**src/rtl/tjmono2_pkg.sv**
```systemverilog
// Shared types and constants for the TJ-Monopix2 readout data arbiter.
// Latency: n/a (declarations only).
// Backpressure: n/a (declarations only).
//
// Contents:
//   WORD_W         readout word width
//   DEF_MAX_BURST  default burst limit per source when both sources have data
//   BCNT_W         width of the per-grant burst counter
//   grant_state_t  arbiter grant state
//   word_t         one readout word
package tjmono2_pkg;

    localparam int WORD_W        = 32;
    localparam int DEF_MAX_BURST = 16;
    localparam int BCNT_W        = 8;

    typedef enum logic [1:0] {
        IDLE      = 2'd0,
        GRANT_RX  = 2'd1,
        GRANT_AUX = 2'd2
    } grant_state_t;

    typedef logic [WORD_W-1:0] word_t;

endpackage : tjmono2_pkg

```
**src/rtl/tjmono2_fwft_buf2.sv**
```systemverilog
// Two-entry first-word-fall-through buffer in front of the readout FIFO port.
// Latency: a word pushed in cycle N is visible on head_dat with empty=0 from cycle N+1.
// Backpressure: full=1 blocks pushes; pop while empty is ignored.
//
// Ports:
//   clk, rst_n        clock, asynchronous active-low reset (clears contents)
//   push, push_dat    write one word (dropped if full; the caller gates on full)
//   pop               consume the head word (ignored while empty)
//   head_dat          current head word, meaningful only while empty=0
//   empty, full       occupancy flags (0 entries / 2 entries)
module tjmono2_fwft_buf2
    import tjmono2_pkg::*;
(
    input  logic  clk,
    input  logic  rst_n,
    input  logic  push,
    input  word_t push_dat,
    input  logic  pop,
    output word_t head_dat,
    output logic  empty,
    output logic  full
);

    logic [1:0] cnt;
    word_t      head_q;
    word_t      tail_q;
    logic       do_push;
    logic       do_pop;

    assign empty    = (cnt == 2'd0);
    assign full     = (cnt == 2'd2);
    assign do_push  = push && !full;
    assign do_pop   = pop && !empty;
    assign head_dat = head_q;

    always_ff @(posedge clk or negedge rst_n) begin
        if (!rst_n) begin
            cnt    <= 2'd0;
            head_q <= '0;
            tail_q <= '0;
        end else begin
            case ({do_push, do_pop})
                2'b10: begin
                    // Write into the first free slot.
                    if (cnt == 2'd0) begin
                        head_q <= push_dat;
                    end else begin
                        tail_q <= push_dat;
                    end
                    cnt <= cnt + 2'd1;
                end
                2'b01: begin
                    // Shift the tail forward; its content is don't-care when cnt was 1.
                    head_q <= tail_q;
                    cnt    <= cnt - 2'd1;
                end
                2'b11: begin
                    // do_push implies cnt < 2 and do_pop implies cnt > 0, so cnt == 1:
                    // the new word replaces the departing head, occupancy unchanged.
                    head_q <= push_dat;
                end
                default: begin
                end
            endcase
        end
    end

endmodule : tjmono2_fwft_buf2

```
**src/rtl/tjmono2_data_arbiter.sv**
```systemverilog
// Merges the RX readout FIFO and one auxiliary FWFT source into one FWFT port with bounded-burst round-robin.
// Latency: a word popped upstream in cycle N appears on FIFO_DATA with FIFO_EMPTY=0 in cycle N+1.
// Backpressure: upstream pops stop while the 2-entry output buffer is full; FIFO_READ on empty is ignored.
//
// Ports:
//   FIFO_CLK, FIFO_RST_N                        clock, asynchronous active-low reset
//   RX_EN, AUX_EN                               quasi-static source enables
//   RX_FIFO_EMPTY/DATA/READ                     RX source FWFT port (READ is combinational)
//   AUX_FIFO_EMPTY/DATA/READ                    auxiliary source FWFT port
//   FIFO_READ, FIFO_EMPTY, FIFO_DATA            merged downstream FWFT port
//   RX_WORD_CNT, AUX_WORD_CNT                   saturating per-source word counters
// Build option: define TJMONO2_ARB_WORD_CNT_EN to implement the word counters;
// without it both counter ports are constant zero.
module tjmono2_data_arbiter
    import tjmono2_pkg::*;
#(
    parameter int MAX_BURST = DEF_MAX_BURST,
    parameter int CNT_WIDTH = 32
) (
    input  logic                 FIFO_CLK,
    input  logic                 FIFO_RST_N,
    input  logic                 RX_EN,
    input  logic                 AUX_EN,
    input  logic                 RX_FIFO_EMPTY,
    input  logic [WORD_W-1:0]    RX_FIFO_DATA,
    output logic                 RX_FIFO_READ,
    input  logic                 AUX_FIFO_EMPTY,
    input  logic [WORD_W-1:0]    AUX_FIFO_DATA,
    output logic                 AUX_FIFO_READ,
    input  logic                 FIFO_READ,
    output logic                 FIFO_EMPTY,
    output logic [WORD_W-1:0]    FIFO_DATA,
    output logic [CNT_WIDTH-1:0] RX_WORD_CNT,
    output logic [CNT_WIDTH-1:0] AUX_WORD_CNT
);

    localparam logic [BCNT_W-1:0] BURST_LIM = BCNT_W'(MAX_BURST);

    grant_state_t      state;
    grant_state_t      state_nxt;
    logic [BCNT_W-1:0] bcnt;

    logic  rx_elig;
    logic  aux_elig;
    logic  space;
    logic  buf_full;
    logic  rx_pop;
    logic  aux_pop;
    logic  push;
    word_t push_dat;

    assign rx_elig  = RX_EN && !RX_FIFO_EMPTY;
    assign aux_elig = AUX_EN && !AUX_FIFO_EMPTY;
    // Space is judged on the registered occupancy only, so a full buffer with a
    // concurrent downstream read still skips one pop; throughput stays 1/cycle
    // because the buffer then settles at one entry with push and pop each cycle.
    assign space    = !buf_full;

    // ------------------------------------------------------------------
    // Grant state and burst counter
    // ------------------------------------------------------------------
    always_ff @(posedge FIFO_CLK or negedge FIFO_RST_N) begin
        if (!FIFO_RST_N) begin
            state <= IDLE;
            bcnt  <= '0;
        end else begin
            state <= state_nxt;
            if (state_nxt != state) begin
                // Every grant change (including entering or leaving IDLE) starts a fresh burst.
                bcnt <= '0;
            end else if ((rx_pop || aux_pop) && (bcnt != BURST_LIM)) begin
                // Saturates so a lone source can keep the grant without the count wrapping.
                bcnt <= bcnt + 1'b1;
            end
        end
    end

    always_comb begin
        state_nxt = state;
        case (state)
            IDLE: begin
                if (rx_elig) begin
                    state_nxt = GRANT_RX;
                end else if (aux_elig) begin
                    state_nxt = GRANT_AUX;
                end
            end
            GRANT_RX: begin
                if (!rx_elig && !aux_elig) begin
                    state_nxt = IDLE;
                end else if (aux_elig && (!rx_elig || (bcnt == BURST_LIM))) begin
                    state_nxt = GRANT_AUX;
                end
            end
            GRANT_AUX: begin
                if (!rx_elig && !aux_elig) begin
                    state_nxt = IDLE;
                end else if (rx_elig && (!aux_elig || (bcnt == BURST_LIM))) begin
                    state_nxt = GRANT_RX;
                end
            end
            default: begin
                state_nxt = IDLE;
            end
        endcase
    end

    // Pops happen only while the grant is held; a cycle that changes the grant
    // pops nothing, which keeps each burst at exactly MAX_BURST words and makes
    // the new grant visible one cycle after the switch decision.
    always_comb begin
        rx_pop  = 1'b0;
        aux_pop = 1'b0;
        if (space && (state_nxt == state)) begin
            case (state)
                GRANT_RX:  rx_pop  = rx_elig;
                GRANT_AUX: aux_pop = aux_elig;
                default: begin
                end
            endcase
        end
    end

    assign RX_FIFO_READ  = rx_pop;
    assign AUX_FIFO_READ = aux_pop;
    assign push          = rx_pop || aux_pop;
    assign push_dat      = rx_pop ? RX_FIFO_DATA : AUX_FIFO_DATA;

    // ------------------------------------------------------------------
    // Output buffer
    // ------------------------------------------------------------------
    tjmono2_fwft_buf2 u_out_buf (
        .clk      (FIFO_CLK),
        .rst_n    (FIFO_RST_N),
        .push     (push),
        .push_dat (push_dat),
        .pop      (FIFO_READ),
        .head_dat (FIFO_DATA),
        .empty    (FIFO_EMPTY),
        .full     (buf_full)
    );

    // ------------------------------------------------------------------
    // Per-source word counters
    // ------------------------------------------------------------------
`ifdef TJMONO2_ARB_WORD_CNT_EN
    logic [CNT_WIDTH-1:0] rx_word_cnt;
    logic [CNT_WIDTH-1:0] aux_word_cnt;

    always_ff @(posedge FIFO_CLK or negedge FIFO_RST_N) begin
        if (!FIFO_RST_N) begin
            rx_word_cnt  <= '0;
            aux_word_cnt <= '0;
        end else begin
            if (rx_pop && (rx_word_cnt != '1)) begin
                rx_word_cnt <= rx_word_cnt + 1'b1;
            end
            if (aux_pop && (aux_word_cnt != '1)) begin
                aux_word_cnt <= aux_word_cnt + 1'b1;
            end
        end
    end

    assign RX_WORD_CNT  = rx_word_cnt;
    assign AUX_WORD_CNT = aux_word_cnt;
`else
    assign RX_WORD_CNT  = '0;
    assign AUX_WORD_CNT = '0;
`endif

endmodule : tjmono2_data_arbiter

```
**config.mk**
```make
export PLATFORM = ihp-sg13g2
export DESIGN_NAME = tjmono2_data_arbiter
export DESIGN_NICKNAME = d
export VERILOG_FILES = /design/src/rtl/tjmono2_pkg.sv /design/src/rtl/tjmono2_fwft_buf2.sv /design/src/rtl/tjmono2_data_arbiter.sv
export SDC_FILE = /design/constraint.sdc
export NUM_CORES = 1
export LEC_CHECK = 0
export BUFFER_PORTS_ARGS = -buffer_cell sg13g2_buf_4
export CAP_MARGIN = 20
export CORE_MARGIN = 22
export CORE_UTILIZATION = 42
export DETAILED_ROUTE_END_ITERATION = 6
export HOLD_SLACK_MARGIN = 0.02
export PLACE_DENSITY = 0.78
export SYNTH_ARGS = -nofsm -noshare
export SYNTH_HDL_FRONTEND = slang
export SYNTH_HIERARCHICAL = 1
export SYNTH_SLANG_ARGS = --single-unit
```
**constraint.sdc**
```tcl
create_clock -name FIFO_CLK -period 2 [get_ports FIFO_CLK]
set_input_delay 0.4 -clock FIFO_CLK [delete_from_list [all_inputs] [get_ports FIFO_CLK]]
set_output_delay 0.4 -clock FIFO_CLK [all_outputs]
set_load 0.01 [all_outputs]
```
==> reports/results.ini, run 1 <==
[floorplanning]
taps = 0
die_area_um2 = 32500
core-area_um2 = 18000
die_w_um = 180
pin_count = 170
std_cell_rows = 35
chipHeight_um = 180
initial_utilization_pct = 43.3

[setup_path]
critPathMaxFanout = 8
r2r_start = bcnt[6]
worstRegToRegCells = 11
worstPathArrival_ns = 1.42
regToRegEndpoint = u_out_buf/head_dat[10]
r2r_slack_ns = 0.19
path_depth = 6
crit_start = bcnt[6]
cp-start-kind = flip-flop
slowest_delay_ns = 0.22
endpoint_kind = primary output
crit_type = flip-flop to primary output
cp_slowest_cell = dfrbpq_1
crit_family = simple AND/OR/NAND/NOR gates
cp_cell_sequence = nor4_2, nand4_1, a22oi_1, buf_2, nor3_1, buf_4
cp_num_buf_inv = 2
worstSetupEndpoint = AUX_FIFO_READ
critPathRequiredTime_ns = 1.60

[power]
power.leakage_nw = 596
irDropWorstVdd_v = 0.00492
powerDensity_nw_per_um2 = 505

[synthesis]
synth_area_um2 = 7790
synthSimpleGateAreaFrac_pct = 8.86
yosysTopAreaCellShare_pct = 47.8
yosysTopAreaCell = dfrbpq_1
synth_compound_area_share_pct = 12.3
synth_seq_cells = 76
ys_types = 33
syn-instance-count = 438
ys_warn_count = 4
synth_flop_cell = dfrbpq_1
synthTopCellsByArea = dfrbpq_1 48%, mux2_1 15%, buf_1 6.0%, buf_8 4.8%, a22oi_1 4.6%
synth_mux_area_share_pct = 15.4
syn_area_per_cell_um2 = 17.8
synth_xor_area_share_pct = 0.186
synth_comb_area_leader = multiplexers
ys_seq_area_share_pct = 47.8

[clock_tree]
cts_buffers = 17
cts-root-buf = buf_4
htree_levels = 4
cts_buffer_depth = 2
cts_tree = done
clk_pin_slew_worst_paths_ns = 0.03
holdBufCountCts = 0
clk_latency_ns = 0.34
cts.sinks = 76

[sta]
worst_slew_pin_slew_ns = 0.278
max_clock_freq_mhz = 549
finalClockSkew_ns = 0.00450
post-route-period-util_pct = 91.1
final_max_slew_viol_count = 0
rsz0062_at_grt = no
fin_crit_ns = 1.82
drv_fanout = 1
setup_slack_ns = 0.178
hold_viol_final = 0
relSlewSlack_pct = 88.9
finalSetupViolCount = 0

[placement]
gp_congestion = 0.603
dpl_cell_area_um2 = 9250
dp_slack_ns = -0.115
port-buffer-count = 105
dp_cells = 569
dp_hpwl_um = 13800

[status]
status = complete, but fails checks
violations = max-fanout violations

[worst_hold_path]
hp-class = input port to flip-flop

[detailed_routing]
drt_iter0_markers = 135
ant_nets = 0
detail_route.wl_per_cell_um = 28.6
routed_via_density = 5.63
num_vias = 3329
drc_errors = 0
routed_wl_um = 16900
drt_pre_antenna_iters = 6

[layout]
nFillCells = 952
final_nets = 660
antennaDiodeCount = 0
final_layout_size_suffix_gt1_share_pct = 26.6
design_area_um2 = 9680
finalNonFillerCells = 591
syn_to_final_growth_pct = 24.3

[grt]
grt_max_degree = 17
grt_pass1_wl_um = 25600
antenna_found_initial = 0
grt_pass1_vias = 3618
grt_overflow = 0
global_route.usage.total_pct = 6.97

[run]
max-cap-violations = 0

-- what timing repair did --
action	in CTS	in global routing
endpoints found under the setup margin	0	6
setup buffers	0	1
resized for setup	0	3
-- stage by stage --
step,hold WS (ns),util [%],setup TNS [ns],total power [mW]
floorplan,0.296,-,0,3.34
global placement,0.287,51.4,0,3.86
detailed placement,0.293,51.5,-0.524,3.90
CTS,0.200,53.8,0,4.92
global route,0.194,53.9,0,5.09
finish,0.210,53.9,0,4.89
-- sequential cells by signal (all words and copies together) (netlist names) --
register and flops:
bcnt 8, state 2, u_out_buf/cnt 2, u_out_buf/head_dat 32, u_out_buf/tail_q 32
-- report_power, final --
part           internal, mW  switching, mW  total [mW]
logic                 0.585          0.460        1.05
clock network         0.609          0.397        1.01
registers              2.66          0.176        2.83
-- routing by layer --
| layer | wire [um] | track usage [%] |
|---|---|---|
| Metal2 | 8740 | 16.9 |
| Metal5 | 0 | 0 |
| Metal3 | 7880 | 11.6 |
| Metal4 | 259 | 0.0548 |
-- cells in the mapped netlist (6+ instances only) --
cell type / instances
a21o_1: 8
buf_8: 16
o21ai_1: 16
inv_1: 41
and2_1: 6
dfrbpq_1: 76
a21oi_1: 23
mux2_1: 66
a22oi_1: 33
buf_1: 64
a21oi_2: 10
nand2_1: 32
-- worst min path at each step --
stage | cells after the start | end | slack (ns) | from
detailed placement | 2 | u_out_buf/head_dat[19] | 0.29 | u_out_buf/head_dat[19]
floorplan | 2 | u_out_buf/head_dat[0] | 0.30 | u_out_buf/tail_q[0]
global placement | 2 | u_out_buf/head_dat[11] | 0.29 | u_out_buf/head_dat[11]
global route | 2 | state[0] | 0.19 | RX_FIFO_EMPTY
CTS | 2 | state[0] | 0.20 | RX_FIFO_EMPTY
finish | 2 | state[0] | 0.21 | RX_FIFO_EMPTY
-- layout make-up --
cell class	instances	area [um^2]	share of cell area [%]
clock buffer	17	392	4.05
timing repair buffer	156	1980	20.5
inverter	42	230	2.38
tie	64	464	4.80
sequential	76	3720	38.5
multi-input combinational	232	2860	29.6
clock inverter	4	21.8	0.225
-- cell families (layout without fill, tap and decap cells) --
family / after synthesis / count (layout)
and+or+nand+nor: 75 / 75
other: 1 / 64
AOI/OAI and AO/OA: 90 / 90
xor gates and xnor gates: 1 / 1
muxes: 66 / 66
buffers and inverters: 129 / 219
DFF: 76 / 76
-- layout by cell type (no fill, tap or decap), types with 6 or more instances in the layout --
cell type	netlist	final
a21o_1	8	8
a21oi_1	23	23
a21oi_2	10	10
a22oi_1	33	33
and2_1	6	6
buf_1	64	33
buf_2	2	14
buf_4	4	106
buf_8	16	20
dfrbpq_1	76	76
inv_1	41	45
mux2_1	66	65
nand2_1	32	32
o21ai_1	16	16
tielo	1	64
Power figures use the tool's default switching activity.
==> inputs of run 2 (changes only) <==
CORE_UTILIZATION = 52   (was 42)
GPL_ROUTABILITY_DRIVEN = 0   (was unset)
PLACE_DENSITY = 0.92   (was 0.78)
==> run 2 against run 1 <==
Compared with the run above:
- final cell count shrank 0.51%
- largest power group unchanged
- critical path depth did not move
- total power about the same
- clock skew is 0.0014 ns higher
- critical path type unchanged
- die area down 15%
- largest cell class unchanged
- maximum frequency decreased by 3.4%
- sequential share of layout area up 0.12 points
- register-to-register slack barely moved
- the run still ends with max-fanout violations unresolved
- setup slack got worse by 0.064 ns
==> reports/results.ini, run 2 (same netlist as run 1, synthesis figures left out) <==
[status]
status = complete, but fails checks
violations = max-fanout violations

[placement]
dp_hpwl_um = 14200  ; +2.9%
dpl_cell_area_um2 = 9230  ; -0.25%
dp_slack_ns = 0.00528  ; +0.120 ns
port-buffer-count = 105  ; unchanged

[power]
powerDensity_nw_per_um2 = 506  ; +0.29%
power_frac_seq_pct = 58.2  ; +0.2 points
power.share.clock_pct = 20.5  ; about the same
power.leakage_nw = 411  ; -31%
p_int_mw = 3.83  ; -0.43%
irDropWorstVdd_v = 0.0186  ; +280%
p_comb_share_pct = 21.3  ; about the same
netSwitchingPower_mw = 1.05  ; +1.6%
switching_share_pct = 21.5  ; +0.33 points
finalPower_mw = 4.88  ; about the same

[sta]
finalSetupViolCount = 0  ; unchanged
rsz0062_at_grt = no
final_max_slew_viol_count = 0  ; unchanged
finalClockSkew_ns = 0.00586  ; +0.00136 ns
max_clock_freq_mhz = 530  ; -3.4%
fin_crit_ns = 1.89  ; +0.0637 ns
post-route-period-util_pct = 94.3  ; +3.2 points
relSlewSlack_pct = 89.0  ; about the same
drv_fanout = 1  ; unchanged
hold_viol_final = 0  ; unchanged
tns_ns = 0  ; unchanged
setup_slack_ns = 0.115  ; -0.0637 ns
worst_slew_pin_slew_ns = 0.276  ; -0.00207 ns

[detailed_routing]
drt_iter0_markers = 191  ; +41%
num_vias = 3471  ; +4.3%
routed_wl_um = 17400  ; +3.1%
drt_pre_antenna_iters = 4  ; -2
ant_nets = 0  ; unchanged
detail_route.wl_per_cell_um = 29.6  ; +3.6%
routed_via_density = 5.90  ; +4.8%
drc_errors = 0  ; unchanged

[clock_tree]
cts_tree = done
cts-root-buf = buf_4
cts_setup_buffers = 0  ; unchanged
clk_latency_ns = 0.33  ; about the same
htree_levels = 4  ; unchanged
holdBufCountCts = 0  ; unchanged
cts.sinks = 76  ; unchanged
cts_buffer_depth = 2  ; unchanged
cts_buffers = 17  ; unchanged
clk_pin_slew_worst_paths_ns = 0.04  ; about the same
post_cts_resized = 0  ; unchanged

[grt]
grt_pass1_wl_um = 26500  ; +3.5%
grt_overflow = 0  ; unchanged
grt_pass1_vias = 3648  ; +0.83%
antenna_found_initial = 0  ; unchanged
grt_max_degree = 17  ; unchanged
global_route.usage.total_pct = 8.49  ; +1.5 points

[setup_path]
critPathMaxFanout = 8  ; unchanged
critPathRequiredTime_ns = 1.60  ; about the same
endpoint_kind = primary output
cp-start-kind = flip-flop
worstPathArrival_ns = 1.49  ; +0.07 ns
slowest_delay_ns = 0.23  ; about the same
crit_family = buffers and inverters
cp_slowest_cell = dfrbpq_1
cp_num_buf_inv = 3  ; +1
r2r_slack_ns = 0.20  ; about the same
crit_type = flip-flop to primary output
cp_cell_sequence = inv_1, nor4_1, a22oi_1, buf_1, nor3_1, buf_4

[worst_hold_path]
hp-class = input port to flip-flop

[floorplanning]
initial_utilization_pct = 52.8  ; +9.5 points
die_area_um2 = 27700  ; -15%
taps = 0  ; unchanged
die_w_um = 166  ; -7.7%
std_cell_rows = 32  ; -8.6%
chipHeight_um = 166  ; -7.7%
pin_count = 170  ; unchanged
core-area_um2 = 14700  ; -18%

[layout]
design_area_um2 = 9650  ; -0.30%
utilization_pct = 65.4  ; +12 points
final_layout_size_suffix_gt1_share_pct = 25.9  ; -0.71 points
layout_common_cells = 109 x buf_4, 76 x dfrbpq_1, 66 x mux2_1
layout_commonest_cell = buf_4
antennaDiodeCount = 0  ; unchanged
syn_to_final_growth_pct = 24.0
final_nets = 657  ; -0.45%

[run]
max-cap-violations = 0  ; unchanged

[run 2: cell count changes in the layout (fill, tap and decap cells not counted), sizes merged]
cell  delta
buf      -3
[run 2: final cells by class]
| type | instances | area [um^2] |
|---|---|---|
| timing repair buffer | 153 | 1960 |
| inverter | 42 | 230 |
| clock inverter | 4 | 21.8 |
| clock buffer | 17 | 392 |
| fill | 626 | 5100 |
| tie | 64 | 464 |
| sequential | 76 | 3720 |
| multi-input combinational | 232 | 2860 |
[run 2: worst paths after layout]
| check | start | end | cells past startpoint |
|---|---|---|---|
| max | state[0] | AUX_FIFO_READ | 6 |
| min in group asynchronous | FIFO_RST_N | u_out_buf/head_dat[17] | 1 |
| min | RX_FIFO_EMPTY | state[0] | 2 |
| max in group asynchronous | FIFO_RST_N | u_out_buf/tail_q[8] | 3 |
| min reg2reg | u_out_buf/head_dat[7] | u_out_buf/head_dat[7] | 2 |
| max reg2reg | state[0] | u_out_buf/head_dat[10] | 10 |
[run 2: power groups by stage]
stage / registers, mW / logic (mW) / clock network (mW)
after global routing: 2.87 / 1.14 / 1.08
final: 2.84 / 1.04 / 1.00
after floorplan: 2.86 / 0.479 / 0
after CTS: 2.84 / 1.04 / 1.01
after global placement: 2.84 / 0.989 / 0
after detailed placement: 2.85 / 1.03 / 0
[run 2: metrics by stage]
step	std cells	hold slack [ns]
global route	588	0.188
floorplan	501	0.296
detailed placement	566	0.292
CTS	587	0.199
finish	588	0.210
global placement	566	0.288
[run 2: routing by layer]
metal	routed length [um]	GRT usage, %
Metal2	8590	20.7
Metal3	8130	13.9
Metal4	672	0.130
Metal5	12	0
[run 2: worst register-to-register path, stage delays in order (launching register included)]
cell and delay (ns):
dfrbpq_1 0.23, inv_1 0.12, nor4_1 0.22, a22oi_1 0.15, nor2_1 0.16, inv_1 0.12
mux2_1 0.24, buf_2 0.15, buf_2 0.14, a21oi_2 0.09, a22oi_1 0.07
==> inputs of run 3 (changes only) <==
MAX_ROUTING_LAYER = Metal4   (was unset)
==> run 3 against run 2 <==
Compared with the run above:
- the run still ends with max-fanout violations unresolved
- worst hold slack improved by 0.0014 ns
- clock-buffer cell count unchanged
- routed wire length up 0.17%
- clock power hardly changed
- total power about the same
- utilization unchanged
- final area unchanged
- global-route usage is 3.3 points higher
- first-iteration DRC count up 8.9%
- sequential power is essentially flat
- via count is 0.49% lower
- critical path type unchanged
- critical endpoint unchanged
==> reports/results.ini, run 3 (same netlist as run 1, synthesis figures left out) <==
[status]
status = complete, but fails checks
violations = max-fanout violations

[sta]
tns_ns = 0  ; unchanged
relSlewSlack_pct = 89.3  ; +0.31 points
rsz0062_at_grt = no
finalClockSkew_ns = 0.00628  ; +0.000420 ns
drv_fanout = 1  ; unchanged
finalSetupViolCount = 0  ; unchanged
worst_slew_pin_slew_ns = 0.269  ; -0.00765 ns
max_clock_freq_mhz = 533  ; +0.49%
hold_viol_final = 0  ; unchanged
fin_crit_ns = 1.88  ; -0.00918 ns
final_max_slew_viol_count = 0  ; unchanged
post-route-period-util_pct = 93.8  ; -0.46 points

[layout]
final_layout_size_suffix_gt1_share_pct = 25.9  ; unchanged
nFillCells = 626  ; unchanged
finalNonFillerCells = 588  ; unchanged
final_nets = 657  ; unchanged
layout_commonest_cell = buf_4
design_area_um2 = 9650  ; unchanged
syn_to_final_growth_pct = 24.0  ; unchanged
seqCellArea_um2 = 3720  ; unchanged
multi_input_area_um2 = 2860  ; unchanged
antennaDiodeCount = 0  ; unchanged
layout_common_cells = 109 x buf_4, 76 x dfrbpq_1, 66 x mux2_1

[power]
irDropWorstVdd_v = 0.0186  ; -0.18%
powerDensity_nw_per_um2 = 506  ; about the same
power.leakage_nw = 411  ; unchanged

[floorplanning]
std_cell_rows = 32  ; unchanged
die_area_um2 = 27700  ; unchanged
pin_count = 170  ; unchanged
initial_utilization_pct = 52.8  ; unchanged
die_w_um = 166  ; unchanged
core-area_um2 = 14700  ; unchanged
chipHeight_um = 166  ; unchanged
taps = 0  ; unchanged

[clock_tree]
holdBufCountCts = 0  ; unchanged
cts.sinks = 76  ; unchanged
clk_latency_ns = 0.33  ; about the same
htree_levels = 4  ; unchanged
clk_pin_slew_worst_paths_ns = 0.04  ; about the same
cts_tree = done
cts-root-buf = buf_4
post_cts_resized = 0  ; unchanged
cts_setup_buffers = 0  ; unchanged
cts_buffers = 17  ; unchanged
cts_buffer_depth = 2  ; unchanged

[grt]
grt_pass1_vias = 3661  ; +0.36%
grt_max_degree = 17  ; unchanged
grt_overflow = 0  ; unchanged
global_route.usage.total_pct = 11.8  ; +3.3 points
antenna_found_initial = 0  ; unchanged
grt_pass1_wl_um = 26600  ; +0.32%

[setup_path]
worstPathArrival_ns = 1.48  ; about the same
cp_num_buf_inv = 3  ; unchanged
endpoint_kind = primary output
crit_type = flip-flop to primary output
slowest_delay_ns = 0.23  ; about the same
critPathRequiredTime_ns = 1.60  ; about the same
critPathMaxFanout = 8  ; unchanged
cp-start-kind = flip-flop
crit_family = buffers and inverters
cp_cell_sequence = inv_1, nor4_1, a22oi_1, buf_1, nor3_1, buf_4
cp_slowest_cell = dfrbpq_1

[detailed_routing]
drt_iter0_markers = 208  ; +8.9%
detail_route.wl_per_cell_um = 29.6  ; +0.17%
drc_errors = 0  ; unchanged
drt_pre_antenna_iters = 4  ; unchanged
num_vias = 3454  ; -0.49%
routed_via_density = 5.87  ; -0.49%
routed_wl_um = 17400  ; +0.17%
ant_nets = 0  ; unchanged

[worst_hold_path]
hp-class = input port to flip-flop

[placement]
dp_hpwl_um = 14200  ; unchanged
dp_cells = 566  ; unchanged
port-buffer-count = 105  ; unchanged
dpl_cell_area_um2 = 9230  ; unchanged

[run]
max-cap-violations = 0  ; unchanged

==> run 3: final timing paths <==
kind                                            start                endpoint  slack [ns]  cells after the start
worst min register to register  u_out_buf/head_dat[7]   u_out_buf/head_dat[7]        0.30                      2
worst max-delay path                         state[0]           AUX_FIFO_READ        0.12                      6
max in group asynchronous                  FIFO_RST_N    u_out_buf/tail_q[24]        1.21                      3
worst min-delay path                    RX_FIFO_EMPTY                state[0]        0.21                      2
min in group asynchronous                  FIFO_RST_N  u_out_buf/head_dat[17]        0.29                      1
worst max register to register               state[0]  u_out_buf/head_dat[10]        0.20                     10
==> run 3: layout make-up <==
class | count | share of cell area, %
tie | 64 | 4.81
inverter | 42 | 2.39
timing repair buffer | 153 | 20.3
multi-input combinational | 232 | 29.6
clock buffer | 17 | 4.06
clock inverter | 4 | 0.226
sequential | 76 | 38.6
==> run 3: worst register-to-register path, stage by stage, from the launching register on <==
cell and delay [ns]:
dfrbpq_1 0.23, inv_1 0.12, nor4_1 0.23, a22oi_1 0.15, nor2_1 0.16, inv_1 0.12
mux2_1 0.23, buf_2 0.15, buf_2 0.14, a21oi_2 0.09, a22oi_1 0.07
==> run 3: power by group <==
| group | switching, mW | internal, mW |
|---|---|---|
| Combinational | 0.470 | 0.570 |
| Sequential | 0.183 | 2.66 |
| Clock | 0.397 | 0.607 |
==> run 3: routing by layer <==
metal / GRT usage (%) / routed length, um
Metal5: - / 0
Metal4: 0.130 / 733
Metal3: 13.9 / 8120
Metal2: 20.8 / 8580
==> run 3: per-stage QoR <==
| step | setup slack [ns] | utilization (%) | total power [mW] | hold WS, ns |
|---|---|---|---|---|
| after floorplan | 0.257 | - | 3.34 | 0.296 |
| after global placement | 0.189 | 62.6 | 3.83 | 0.288 |
| after detailed placement | 0.00528 | 62.6 | 3.88 | 0.292 |
| after CTS | 0.0964 | 65.4 | 4.89 | 0.199 |
| after global routing | 0.00963 | 65.4 | 5.08 | 0.186 |
| final | 0.124 | 65.4 | 4.88 | 0.211 |
